$ cat src/rtl/div_seq_32_pkg.sv
// Shared constants and state encoding for the
// 32-bit sequential restoring divider.
package div_seq_32_pkg;

  localparam int DW   = 32;
  localparam int ITER = 32;
  localparam int CW   = $clog2(ITER);

  typedef enum logic [2:0] {
    IDLE,
    PRE_N,
    PRE_D,
    RUN,
    POST_Q,
    POST_R,
    DONE
  } state_t;

endpackage

$ cat src/rtl/div_seq_32_adc32.sv
// Single shared adder: 32-bit add with carry-in
// on both the low bit and an extended bit 32.
module adc32
  import div_seq_32_pkg::*;
(
  input  logic [DW-1:0] a,
  input  logic [DW-1:0] b,
  input  logic          c0,
  output logic [DW:0]   sum
);

  assign sum = {1'b0, a}
             + {c0, b}
             + {{DW{1'b0}}, c0};

endmodule

$ cat src/rtl/div_seq_32.sv
// Sequential signed/unsigned 32-bit divider,
// fixed latency, one shared adder per cycle.
module div_seq_32
  import div_seq_32_pkg::*;
(
  input  logic          clk,
  input  logic          rst_n,
  input  logic          start,
  input  logic          sign,
  input  logic [DW-1:0] dividend,
  input  logic [DW-1:0] divisor,
  output logic          busy,
  output logic          done,
  output logic [DW-1:0] quotient,
  output logic [DW-1:0] remainder,
  output logic          div_zero
);

  state_t        state;
  logic [DW-1:0] wq;
  logic [DW-1:0] wr;
  logic [DW-1:0] wd;
  logic [DW-1:0] org;
  logic          sgn;
  logic          dneg;
  logic          dz;
  logic [CW-1:0] cnt;

  logic [DW-1:0] add_a;
  logic [DW-1:0] add_b;
  logic [DW:0]   sum;
  logic [DW-1:0] trial;
  logic          take;

  assign trial = {wr[DW-2:0], wq[DW-1]};
  // sum[32] set means trial < divisor
  assign take  = wr[DW-1] | ~sum[DW];

  always_comb begin
    add_a = '0;
    add_b = ~wq;
    case (state)
      PRE_D:  add_b = ~wd;
      RUN: begin
        add_a = trial;
        add_b = ~wd;
      end
      POST_R: add_b = ~wr;
      default: add_b = ~wq;
    endcase
  end

  adc32 u_adc (
    .a   (add_a),
    .b   (add_b),
    .c0  (1'b1),
    .sum (sum)
  );

  always_ff @(posedge clk or negedge rst_n) begin
    if (!rst_n) begin
      state     <= IDLE;
      busy      <= 1'b0;
      done      <= 1'b0;
      quotient  <= '0;
      remainder <= '0;
      div_zero  <= 1'b0;
      wq        <= '0;
      wr        <= '0;
      wd        <= '0;
      org       <= '0;
      sgn       <= 1'b0;
      dneg      <= 1'b0;
      dz        <= 1'b0;
      cnt       <= '0;
    end else begin
      done <= 1'b0;
      unique case (state)
        IDLE: begin
          if (start) begin
            sgn   <= sign;
            wq    <= dividend;
            org   <= dividend;
            wd    <= divisor;
            wr    <= '0;
            dneg  <= divisor[DW-1];
            dz    <= (divisor == '0);
            busy  <= 1'b1;
            state <= PRE_N;
          end
        end
        PRE_N: begin
          if (sgn && wq[DW-1])
            wq <= sum[DW-1:0];
          state <= PRE_D;
        end
        PRE_D: begin
          if (sgn && wd[DW-1])
            wd <= sum[DW-1:0];
          cnt   <= CW'(ITER - 1);
          state <= RUN;
        end
        RUN: begin
          wr <= take ? sum[DW-1:0] : trial;
          wq <= {wq[DW-2:0], take};
          if (cnt == '0)
            state <= POST_Q;
          else
            cnt <= cnt - 1'b1;
        end
        POST_Q: begin
          if (sgn && (org[DW-1] ^ dneg))
            wq <= sum[DW-1:0];
          state <= POST_R;
        end
        POST_R: begin
          done     <= 1'b1;
          div_zero <= dz;
          quotient <= dz ? '1 : wq;
          if (dz)
            remainder <= org;
          else if (sgn && org[DW-1])
            remainder <= sum[DW-1:0];
          else
            remainder <= wr;
          state <= DONE;
        end
        DONE: begin
          busy  <= 1'b0;
          state <= IDLE;
        end
        default: begin
          busy  <= 1'b0;
          state <= IDLE;
        end
      endcase
    end
  end

endmodule
$ cat config.mk
export PLATFORM = ihp-sg13g2
export DESIGN_NAME = div_seq_32
export DESIGN_NICKNAME = d
export VERILOG_FILES = /design/src/rtl/div_seq_32_pkg.sv /design/src/rtl/div_seq_32_adc32.sv /design/src/rtl/div_seq_32.sv
export SDC_FILE = /design/constraint.sdc
export NUM_CORES = 1
export LEC_CHECK = 0
export BUFFER_PORTS_ARGS = -buffer_cell sg13g2_buf_2
export CORE_MARGIN = 24
export CORE_UTILIZATION = 30
export DETAILED_ROUTE_END_ITERATION = 8
export PLACE_DENSITY_LB_ADDON = 0.25
export SYNTH_ARGS = -nofsm -noshare
export SYNTH_HDL_FRONTEND = slang
export SYNTH_SLANG_ARGS = --single-unit
$ cat constraint.sdc
create_clock -name clk -period 4.85 [get_ports clk]
set_clock_uncertainty 0.15 [all_clocks]
set_input_delay 0.7275 -clock clk [delete_from_list [all_inputs] [get_ports clk]]
set_output_delay 0.7275 -clock clk [all_outputs]
set_load 0.05 [all_outputs]
## Word level (Yosys, flattened, before mapping)

Cells that the tools add are included.

| storage, ports and cells | value |
|---|---|
| register bits after elaboration | 206 |
| output and inout bits | 67 |

| operators by class | value |
|---|---|
| add/subtract/negate cells | 3 |
| eq/ne operators | 11 |
| mux-type cells | 23 |
| bitwise gates (word level) | 7 |
| reduce and logical (&&, ||, !) cells | 20 |

Operators with widths:

| cell | number |
|---|---|
| 32-bit 2-to-1 mux | 11 |
| 32-bit one-hot mux with 2 select lines | 3 |
| 32-bit one-hot mux with 4 select lines | 1 |
| 32-bit inverter | 3 |
| 32-bit by 33-bit adder with 33-bit output | 1 |
| 33-bit by 1-bit adder with 33-bit output, second input constant | 1 |
| 32-bit zero test | 1 |
| 3-bit one-hot mux with 6 select lines | 1 |
| 2-bit inequality test, second input constant | 6 |
| 5-bit one-hot mux with 2 select lines | 1 |
| 2-bit AND reduction | 5 |
| 3-bit by 2-bit == test with 1-bit output, second input constant | 2 |
| 3-bit == test, second input constant | 2 |
| 3-bit 2-to-1 mux | 2 |
| 2-bit nonzero test | 3 |
| 5-bit zero test | 1 |
| 5-bit 2-to-1 mux | 1 |
| 5-bit OR reduction | 1 |
| 5-bit by 1-bit subtractor with 5-bit output, second input constant | 1 |
| 1-bit logical AND | 4 |
| 4-bit AND reduction | 1 |
| 4-bit nonzero test | 1 |
| 3-bit by 1-bit == test with 1-bit output, second input constant | 1 |
| 3-bit zero test | 1 |
| 7 further kinds | 9 |

## Depth between registers and ports, before layout

Gate-level depths: netlist of the first run.

| depth | value |
|---|---|
| word-level depth | 9 |
| mapped depth | 27 |
| gate-level depth less buffers | 18 |

## Hierarchy

From an unflattened synthesis of the first run, not the netlist that was laid out.

| second synthesis, totals | value |
|---|---|
| cell total of the unflattened synthesis | 1551 |
| area, all modules | 23637.2 um^2 |

By module, submodules not included:

| module | times used | cells an instance | area each (um^2) | seq. area each (um^2) |
|---|---|---|---|---|
| div_seq_32 | 1 | 1250 | 20516.6 | 10091.7 |
| adc32 | 1 | 301 | 3120.6 | 0.0 |

## Worst setup path after synthesis of the first run

No wires, ideal clock.

| timing | value |
|---|---|
| path type | flip-flop to flip-flop |
| start | register state[0] |
| end | register remainder[31] |
| arrival time | 2.895 ns |
| data required time | 4.582 ns |
| path slack | 1.687 ns |
| stages on the path, launching flop included | 26 |
| path buffers | 7 |
| clock period less this slack | 3.163 ns |
| cells stage by stage | dfrbpq_1 > buf_8 > nor2b_2 > buf_8 > buf_8 > mux2_1 > a21o_1 > buf_1 > o21ai_1 > nand2_1 > or3_1 > or4_1 > buf_1 > a22oi_1 > nor3_2 > o21ai_1 > o21ai_1 > buf_2 > nand4_1 > nand4_1 > buf_2 > or4_1 > and3_1 > xnor2_1 > a221oi_1 > a21o_1 |

| on the way | value |
|---|---|
| word-level cells in the longest chain between the ends | 7 |
| elaborated cells on any way between the ends | 10 |
| classes of those cells | add/sub: 2; eq/ne: 3; mux: 4; reduce/logical: 1 |

RTL lines:

| what | line | RTL |
|---|---|---|
| from (decl) | div_seq_32.sv:19 | `state_t state;` |
| from (signal assigned) | div_seq_32.sv:62 | `state <= IDLE;` |
| from (signal assigned) | div_seq_32.sv:89 | `state <= PRE_N;` |
| from (signal assigned) | div_seq_32.sv:95 | `state <= PRE_D;` |
| 3-bit by 2-bit == test with 1-bit output | div_seq_32.sv:42 | `case (state)` |
| 2-bit OR reduction (no line) | -- |  |
| 32-bit one-hot mux with 2 select lines | div_seq_32.sv:42 |  |
| 32-bit by 33-bit adder with 33-bit output | div_seq_32_adc32.sv:13 | `+ {c0, b}` |
| 33-bit by 1-bit adder with 33-bit output | div_seq_32_adc32.sv:14 | `+ {{DW{1'b0}}, c0};` |
| 32-bit 2-to-1 mux | div_seq_32.sv:122 | `else if (sgn && org[DW-1])` |
| 32-bit 2-to-1 mux | div_seq_32.sv:120 | `if (dz)` |
| to (signal assigned) | div_seq_32.sv:121 | `remainder <= org;` |
| to (signal assigned) | div_seq_32.sv:123 | `remainder <= sum[DW-1:0];` |
| to (signal assigned) | div_seq_32.sv:125 | `remainder <= wr;` |
| to (decl) | div_seq_32.sv:15 | `output logic [DW-1:0] remainder,` |

Several ways; a longest one is shown, not always the timed one.
A chain may end at the register's enable or synchronous reset.

## Final worst setup path of the first run

Same ends and word-level chain as after synthesis.

==> results of run 1 <==
-- area by class of cell --
class | count | area share
repair buffers | 358 | 0.0969
flip-flops and latches | 206 | 0.344
clock buffers | 33 | 0.0510
clock inverters | 1 | 0.000247
inverters | 125 | 0.0233
multi-input cells | 1449 | 0.485
-- how the worst min path moves through the flow --
stage / startpoint / to / slack, ns
after global routing: remainder[13]$_DFFE_PN0P_ / remainder[13]$_DFFE_PN0P_ / 0.14
after floorplan: wd[8]$_DFFE_PN0P_ / wd[8]$_DFFE_PN0P_ / 0.11
after CTS: org[11]$_DFFE_PN0P_ / org[11]$_DFFE_PN0P_ / 0.13
final: remainder[8]$_DFFE_PN0P_ / remainder[8]$_DFFE_PN0P_ / 0.13
after detailed placement: remainder[11]$_DFFE_PN0P_ / remainder[11]$_DFFE_PN0P_ / 0.13
after global placement: org[11]$_DFFE_PN0P_ / org[11]$_DFFE_PN0P_ / 0.12
-- sequential cells by signal, summed over array words and instances (netlist names) --
| signal | cells |
|---|---|
| busy | 1 |
| cnt | 5 |
| div_zero | 1 |
| dneg | 1 |
| done | 1 |
| dz | 1 |
| org | 32 |
| quotient | 32 |
| remainder | 32 |
| sgn | 1 |
| state | 3 |
| wd | 32 |
| wq | 32 |
| wr | 32 |
-- where the power goes --
group | switching (uW) | internal, uW
Combinational | 3780 | 1930
Clock | 544 | 990
Sequential | 453 | 3400
-- cell usage in the layout, fill, tap and decap left out, types with 64 or more instances in the layout --
cell type,instances
o21ai_1,267
nand2_1,237
buf_1,221
dfrbpq_1,206
a21oi_1,191
nor2_1,171
buf_2,137
inv_1,123
mux2_1,95
a22oi_1,71
nor3_1,64
-- synthesized netlist by cell type (2+ instances only) --
cell and n:
o21ai_1 267, nand2_1 237, dfrbpq_1 206, a21oi_1 191, buf_1 187, nor2_1 171, inv_1 123, mux2_1 95
a22oi_1 71, nor3_1 64, xnor2_1 50, nand3_1 48, nand2b_1 41, and2_1 38, a221oi_1 35, buf_2 24
nor2b_1 22, a21o_1 21, nand4_1 19, or2_1 15, buf_4 14, nor4_1 13, xor2_1 12, and3_1 8
buf_8 8, nand3b_1 8, or3_1 5, or4_1 5, a21oi_2 3, nand2_2 3, inv_2 2, nor2b_2 2
-- layer usage --
metal,vias to the layer above,part of all wire
Metal1,7299,-
Metal2,6971,0.46
Metal3,464,0.50
Metal4,28,0.041
Metal5,-,0.0037
-- worst min-delay path: cells and delay by family, from the launching register on --
kind / cells / cell delay (ns)
AOI/OAI and AO/OA: 1 / 0.04
DFF: 1 / 0.17
and+or+nand+nor: 1 / 0.04
-- cell families after synthesis --
| logic type | after synthesis |
|---|---|
| simple gates | 703 |
| mux | 96 |
| buf+inv | 359 |
| compound gates | 588 |
| flops | 206 |
| xor+xnor | 62 |
-- metrics by stage --
step                 util  hold slack, ns  instances  total power [uW]  setup slack (ns)
global route        0.332           0.143       2172             11800             0.125
CTS                 0.332           0.135       2172             11100             0.554
finish              0.332           0.131       2172             11100             0.445
floorplan               -           0.111       2014              7940              1.69
global placement    0.315           0.123       2138              9470             0.774
detailed placement  0.315           0.127       2138              9530             0.589
==> results.md, run 1 <==
* TNS Setup at 0 ns
* Arrival time worst endpoint at 4.39 ns
* Worst path max stage delay at 0.42 ns
* Status: complete, no violations
* Final Slew Violations at 0
* Synth cell types at 38
* Yosys reg bits at 206
* Hold Vio Cnt, Final at 0
* Leakage Power at 3.82 uW
* Antenna Violating Nets Remaining at 0
* CTS tree: built
* Die ar. at 121000 sq um
* Startpoint types: flip-flop
* Main combinational cell family by area after synthesis: simple AND/OR/NAND/NOR gates
* CTS clk-pin slew, worst paths at 0.03 ns
* H-tree depth at 2
* Pwr Density at 378 nW/um^2
* Total CTS buffers at 31
* First-pass GRT wire length at 110000 um
* Setup crit start: state[0]$_DFFE_PN0P_
* WL Metal3 at 37600 um
* Nets at 2239
* Root Buffer: buf_16
* Clock sinks at 206
* CP Capture Type: flip-flop
* Final instance area at 29400 sq um
* Critical path class: reg -> reg
* Cts repair resizes at 0
* Synth Warn # at 1
* FMAX at 227 MHz
* # Max-Cap Violations at 0
* Final Critical Period at 4.40 ns
* # IOs at 135
* Metal4 Resource Use GR at 0.00292
* Post-CTS Setup Bufs at 0
* Critical path depth in cells at 19
* Clock Latency Late Sink at 0.27 ns
* Placed Area at 27900 sq um
* Multiplexer area fraction after synthesis at 0.0652
* Core Region at 88500 sq um
* RSZ-0062 raised after global routing: false
* CP max FO at 8
* Detailed-routing wirelength on Metal2 at 34200 um
* Syn_nets at 2082
* Simple-Gate Fraction of Synth Area at 0.216
* Fillers at 5934
* Synth Cell Area at 27000 sq um
* DR vias at 14.8k
* Starting Density at 0.306
* FF+latch area at 10100 sq um
* FP Rows at 78
* Seq/Total Area, Yosys at 0.373
* Metal4 wire length at 3060 um
* Input/output buffers at 134
* DR iter-0 viols at 1003
* Actual slew at the worst max-slew pin at 0.571 ns
* Vias per inst at 6.80
* Synth area leader: dfrbpq_1
* Gr busiest metal: Metal2
* Mapped Cells at 2014
* Worst reg2reg path endpoint: remainder[31]$_DFFE_PN0P_
* DRC Markers at 0
* Hold path depth at 2
* Die height at 348 um
* Req. time, crit path at 4.84 ns
* Wire per inst at 34.6 um
* Remaining Overflow, GRT at 0
* Gr usage total at 0.0786
* Routed wire length at 75100 um
* Taps Inserted at 0
* Vias in the first global route at 14.6k
* Area of the multi-input gates at 14200 sq um
* Crit-path leading delay family: simple AND/OR/NAND/NOR gates
* Fraction of layout cells with a size suffix above 1 at 0.0847
* P&R area growth vs syn at 8.65%
* Hold crit path type: reg -> reg
* Mean Syn Cell Area at 13.4 sq um
* Pins over their fanout limit at 0
* R2r startpoint: state[0]$_DFFE_PN0P_
* Metal2 global-route usage at 0.171
* Ranking of synthesized cells by area: dfrbpq_1 37%, o21ai_1 9.0%, a21oi_1 6.4%
* Xor/xnor cell area share of the yosys netlist at 0.0333
* Compound-Gate Fraction of Synth Area at 0.213
* Share of the synthesized area in the top cell type at 0.373
* Largest net degree at the start of global routing at 9
* DP HPWL at 61000 um
* Worst R2R Setup Slack at 0.45 ns
* Final setup fails at 0
* Worst Path Buf+Inv at 1
* Antenna cell count at 0
* Die Width at 348 um
* Tcrit/Tclk final at 0.908
* GR Metal3 Demand/Resource at 0.142
* Antenna violations before repair at 0
* Critical path endpoint: remainder[31]$_DFFE_PN0P_
* Critical-path cell list: buf_1, nand3b_1, and3_1, nor3_1, nor2_1, a221oi_1, nor4_1, a21oi_1, a22oi_1, nor3_2, o21ai_1, o21ai_1, nand4_1, nand4_1, or4_1, and3_1, xnor2_1, a221oi_1, a21o_1
* DR pass1 iterations at 5
* Slew headroom at 0.772
* Peak supply drop at 4.85 mV
* Bufs on Longest Clock Path at 3
* Critical-path top delay cell: nor3_1
* Post-synth top flop: dfrbpq_1
* Cell count of the worst reg-to-reg path at 19
* RePlAce Congestion at 0.544
* Hold-fix buffer count after cts at 0
No activity file was read; power rests on OpenSTA's default activity.
==> run 2, diff against run 1 <==
--- a/config.mk
+++ b/config.mk
@@ -5,6 +5,7 @@
 export SDC_FILE = /design/constraint.sdc
 export NUM_CORES = 1
 export LEC_CHECK = 0
+export ABC_AREA = 1
 export BUFFER_PORTS_ARGS = -buffer_cell sg13g2_buf_2
 export CORE_MARGIN = 24
 export CORE_UTILIZATION = 30
==> results.md, run 2 <==
* Final Slew Violations at 0
* H-tree depth at 2
* Worst Path Buf+Inv at 6
* Critical path class: reg -> reg
* Metal4 wire length at 1100 um
* RSZ-0062 raised after global routing: false
* Clock sinks at 206
* First-pass GRT wire length at 83500 um
* Antenna violations before repair at 0
* Final instance area at 23900 sq um
* Commonest cells in the netlist: 262 x nand2_1, 206 x dfrbpq_1, 189 x inv_1
* Remaining Overflow, GRT at 0
* Most instantiated library cell after synthesis: nand2_1
* Die Width at 312 um
* Die height at 312 um
* Req. time, crit path at 4.89 ns
* Antenna cell count at 0
* Share of the synthesized area in the top cell type at 0.482
* Vias in the first global route at 11.2k
* Total CTS buffers at 31
* Core Region at 68900 sq um
* P&R area growth vs syn at 14.3%
* Routed wire length at 56100 um
* Antenna Violating Nets Remaining at 0
* WL Metal3 at 26900 um
* CP Capture Type: flip-flop
* Post-synth top flop: dfrbpq_1
* Root Buffer: buf_8
* Largest net degree at the start of global routing at 9
* Taps Inserted at 0
* CP max FO at 8
* Actual slew at the worst max-slew pin at 0.540 ns
* Gr usage total at 0.0735
* Synth Warn # at 1
* DR pass1 iterations at 6
* Tcrit/Tclk final at 0.871
* Worst path most repeated cell: nand2_2
* Fraction of layout cells with a size suffix above 1 at 0.121
* Post-CTS Setup Bufs at 0
* Status: complete, no violations
* Die ar. at 97500 sq um
* FMAX at 237 MHz
* Final Critical Period at 4.23 ns
* Hold-fix buffer count after cts at 0
* Slew headroom at 0.785
* Fillers at 4568
* Dpl ws at 0.620 ns
* Hold Vio Cnt, Final at 0
* Clock Latency Late Sink at 0.31 ns
* Synth cell types at 29
* Bufs on Longest Clock Path at 3
* Wire per inst at 33.5 um
* Syn_nets at 1512
* Synth area leader: dfrbpq_1
* Worst path max stage delay at 0.26 ns
* FP Rows at 69
* Mapped Cells at 1444
* # Max-Cap Violations at 0
* Yosys reg bits at 206
* Synth Cell Area at 20900 sq um
* # IOs at 135
* Placed Area at 22500 sq um
* Critical-path top delay cell: dfrbpq_1
* TNS Setup at 0 ns
* Seq/Total Area, Yosys at 0.482
* Most common cell after layout, fill and taps aside: nand2_1
* Detailed-routing wirelength on Metal2 at 28100 um
* DR vias at 10.7k
* Hold crit path type: reg -> reg
* CTS clk-pin slew, worst paths at 0.03 ns
* Input/output buffers at 134
* Ranking of synthesized cells by area: dfrbpq_1 48%, nand2_1 9.1%, o21ai_1 7.2%
* RePlAce Congestion at 0.521
* Cts repair resizes at 0
* DRC Markers at 0
* Startpoint types: flip-flop
* Arrival time worst endpoint at 4.27 ns
* DP HPWL at 45000 um
* Starting Density at 0.304
* Vias per inst at 6.39
* Final setup fails at 0
* Final setup margin at 0.624 ns
* Nets at 1742
* Crit-path leading delay family: simple AND/OR/NAND/NOR gates
* Most frequent cells in the layout: 262 x nand2_1, 206 x dfrbpq_1, 189 x inv_1
* Pins over their fanout limit at 0
* Mean Syn Cell Area at 14.5 sq um
* CTS tree: built
* DR iter-0 viols at 510
-- run 2: cell types whose count changed in the layout (fill, tap and decap cells not counted), moves of 28 or more --
cell	previous run	this run
a21oi_1	191	35
a22oi_1	71	138
and2_1	38	10
buf_1	221	146
inv_1	123	189
mux2_1	95	33
nor2_1	171	78
nor3_1	64	4
o21ai_1	267	167
xnor2_1	50	11
-- run 2: path summary, 6_finish.rpt --
path,depth (start not counted),slack [ns],from,end
worst max register to register,44,0.62,state[1]$_DFFE_PN0P_,wr[15]$_DFFE_PN0P_
worst max-delay path,44,0.62,state[1]$_DFFE_PN0P_,wr[15]$_DFFE_PN0P_
worst min register to register,2,0.14,busy$_DFFE_PN0P_,busy$_DFFE_PN0P_
max in group asynchronous,6,2.88,rst_n,remainder[19]$_DFFE_PN0P_
min in group asynchronous,1,0.54,rst_n,wr[29]$_DFFE_PN0P_
worst min-delay path,2,0.14,busy$_DFFE_PN0P_,busy$_DFFE_PN0P_
-- run 2: routing by layer --
metal	global-route usage	part of all wire	vias to the layer above
Metal5	0	0.00078	-
Metal1	-	-	5436
Metal4	0	0.020	3
Metal3	0.129	0.48	174
Metal2	0.169	0.50	5086
-- run 2: cell type report --
| class | count | area, sq um | area share |
|---|---|---|---|
| flip-flops and latches | 206 | 10100 | 0.422 |
| multi-input cells | 962 | 9100 | 0.380 |
| repair buffers | 281 | 2280 | 0.0955 |
| clock buffers | 33 | 1390 | 0.0580 |
| inverters | 192 | 1060 | 0.0442 |
| clock inverters | 1 | 7.26 | 0.000303 |
-- run 2: tightest hold or removal path: stages (launching register included) --
cell	delay, ns
dfrbpq_1	0.18
nand2_1	0.04
nand2_1	0.04
-- run 2: kinds of logic (layout without fill, tap and decap cells) --
kind of cell	after synthesis	after routing	share of synthesized area
buffers and inverters	276	507	0.0833
and+or+nand+nor	511	511	0.196
DFF	206	206	0.482
AOI/OAI and AO/OA	394	394	0.194
muxes	33	33	0.0286
xor gates and xnor gates	24	24	0.0166
-- run 2: metrics by stage --
step	utilization	hold WS, ns	cells
after global routing	0.348	0.157	1675
after detailed placement	0.327	0.138	1641
final	0.348	0.143	1675
after CTS	0.348	0.147	1675
after global placement	0.327	0.138	1641
after floorplan	-	0.118	1444
Power of run 2 is not shown: default switching activity piles up to over one toggle a cycle in this logic, so the estimate is an artifact.
==> run 3, diff against run 2 <==
--- a/config.mk
+++ b/config.mk
@@ -11,6 +11,7 @@
 export CORE_UTILIZATION = 30
 export DETAILED_ROUTE_END_ITERATION = 8
 export PLACE_DENSITY_LB_ADDON = 0.25
+export SLEW_MARGIN = 20
 export SYNTH_ARGS = -nofsm -noshare
 export SYNTH_HDL_FRONTEND = slang
 export SYNTH_SLANG_ARGS = --single-unit
==> constraint.sdc (replaced) <==
create_clock -name clk -period 5.2 [get_ports clk]
set_clock_uncertainty 0.15 [all_clocks]
set_input_delay 0.78 -clock clk [delete_from_list [all_inputs] [get_ports clk]]
set_output_delay 0.78 -clock clk [all_outputs]
set_load 0.05 [all_outputs]
==> results.md, run 3 (synthesis results as in run 2) <==
* Root Buffer: buf_8
* Starting Density at 0.304
* Hold-fix buffer count after cts at 0
* DRC Markers at 0
* Hold crit path type: reg -> reg
* Pins over their fanout limit at 0
* H-tree depth at 2
* DR pass1 iterations at 5
* Worst R2R Setup Slack at 0.89 ns
* Routed wire length at 55300 um
* Worst Path Buf+Inv at 6
* Largest net degree at the start of global routing at 9
* Input/output buffers at 134
* # Max-Cap Violations at 0
* Die Width at 312 um
* Detailed-routing wirelength on Metal2 at 27600 um
* Final Slew Violations at 0
* Clock sinks at 206
* TNS Setup at 0 ns
* First-pass GRT wire length at 82500 um
* # IOs at 135
* Vias in the first global route at 11.1k
* Vias per inst at 6.39
* WL Metal3 at 26400 um
* DR vias at 10.7k
* Final Critical Period at 4.31 ns
* Most frequent cells in the layout: 262 x nand2_1, 206 x dfrbpq_1, 189 x inv_1
* Fillers at 4593
* FP Rows at 69
* RePlAce Congestion at 0.534
* Antenna cell count at 0
* P&R area growth vs syn at 14.2%
* Wire per inst at 33.1 um
* Area of the multi-input gates at 9100 sq um
* FMAX at 232 MHz
* Slew headroom at 0.793
* Die height at 312 um
* CP max FO at 8
* CTS clk-pin slew, worst paths at 0.03 ns
* Hold Vio Cnt, Final at 0
* Clock Latency Late Sink at 0.31 ns
* CP Capture Type: flip-flop
* Crit-path leading delay family: simple AND/OR/NAND/NOR gates
* Critical path class: reg -> reg
* Tcrit/Tclk final at 0.830
* Status: complete, no violations
* Core Region at 68900 sq um
* Critical-path top delay cell: dfrbpq_1
* CTS tree: built
* Arrival time worst endpoint at 4.35 ns
* Most common cell after layout, fill and taps aside: nand2_1
* Metal4 wire length at 1260 um
* Nets at 1739
* DR iter-0 viols at 548
* Fraction of layout cells with a size suffix above 1 at 0.121
* Worst path max stage delay at 0.26 ns
* DP HPWL at 44600 um
* Post-CTS Setup Bufs at 0
* Req. time, crit path at 5.23 ns
* Taps Inserted at 0
* Cts repair resizes at 0
* Die ar. at 97500 sq um
* RSZ-0062 raised after global routing: false
* FF+latch area at 10100 sq um
* Antenna violations before repair at 0
* Final setup fails at 0
* Max Used Layer: Metal5
* Actual slew at the worst max-slew pin at 0.519 ns
* Total CTS buffers at 31
* Bufs on Longest Clock Path at 3
* Remaining Overflow, GRT at 0
* Startpoint types: flip-flop
* Antenna Violating Nets Remaining at 0
* Worst path most repeated cell: nand2_2
* Gr usage total at 0.0727
* Worst hold slack at 0.141 ns
[run 3: changes by cell type in the layout (fill, tap and decap cells not counted)]
cell and delta:
buf_1 -2, buf_2 -1
[run 3: cell type report]
cell class / instances / area share
Sequential cell: 206 / 0.422
Multi-Input combinational cell: 962 / 0.381
Timing Repair Buffer: 278 / 0.0946
Clock buffer: 33 / 0.0581
Inverter: 192 / 0.0442
Clock inverter: 1 / 0.000304
[run 3: stage by stage]
| step | instances | utilization | setup WS (ns) | cell area, sq um |
|---|---|---|---|---|
| 6_report | 1672 | 0.347 | 0.886 | 23900 |
| 5_1_grt | 1672 | 0.347 | 0.383 | 23900 |
| 4_1_cts | 1672 | 0.347 | 0.890 | 23900 |
| 3_5_place_dp | 1638 | 0.327 | 0.907 | 22500 |
| 3_3_place_gp | 1638 | 0.327 | 1.14 | 22500 |
| 2_1_floorplan | 1444 | - | 1.98 | 20900 |
[run 3: path summary, 6_finish.rpt]
kind / startpoint / to / cells past startpoint
min reg2reg: busy$_DFFE_PN0P_ / busy$_DFFE_PN0P_ / 2
min: busy$_DFFE_PN0P_ / busy$_DFFE_PN0P_ / 2
max: state[1]$_DFFE_PN0P_ / wr[31]$_DFFE_PN0P_ / 45
max in group asynchronous: rst_n / wq[19]$_DFFE_PN0P_ / 6
max reg2reg: state[1]$_DFFE_PN0P_ / wr[31]$_DFFE_PN0P_ / 45
min in group asynchronous: rst_n / org[29]$_DFFE_PN0P_ / 1
[run 3: layer usage]
layer,GRT usage,vias to the layer above
Metal1,-,5429
Metal4,0,4
Metal5,0,-
Metal3,0.127,198
Metal2,0.168,5051
[run 3: tightest hold or removal path: stages (launching register included)]
cell and delay [ns]:
dfrbpq_1 0.17, nand2_1 0.04, nand2_1 0.04
Power of run 3 is left out for the same reason.
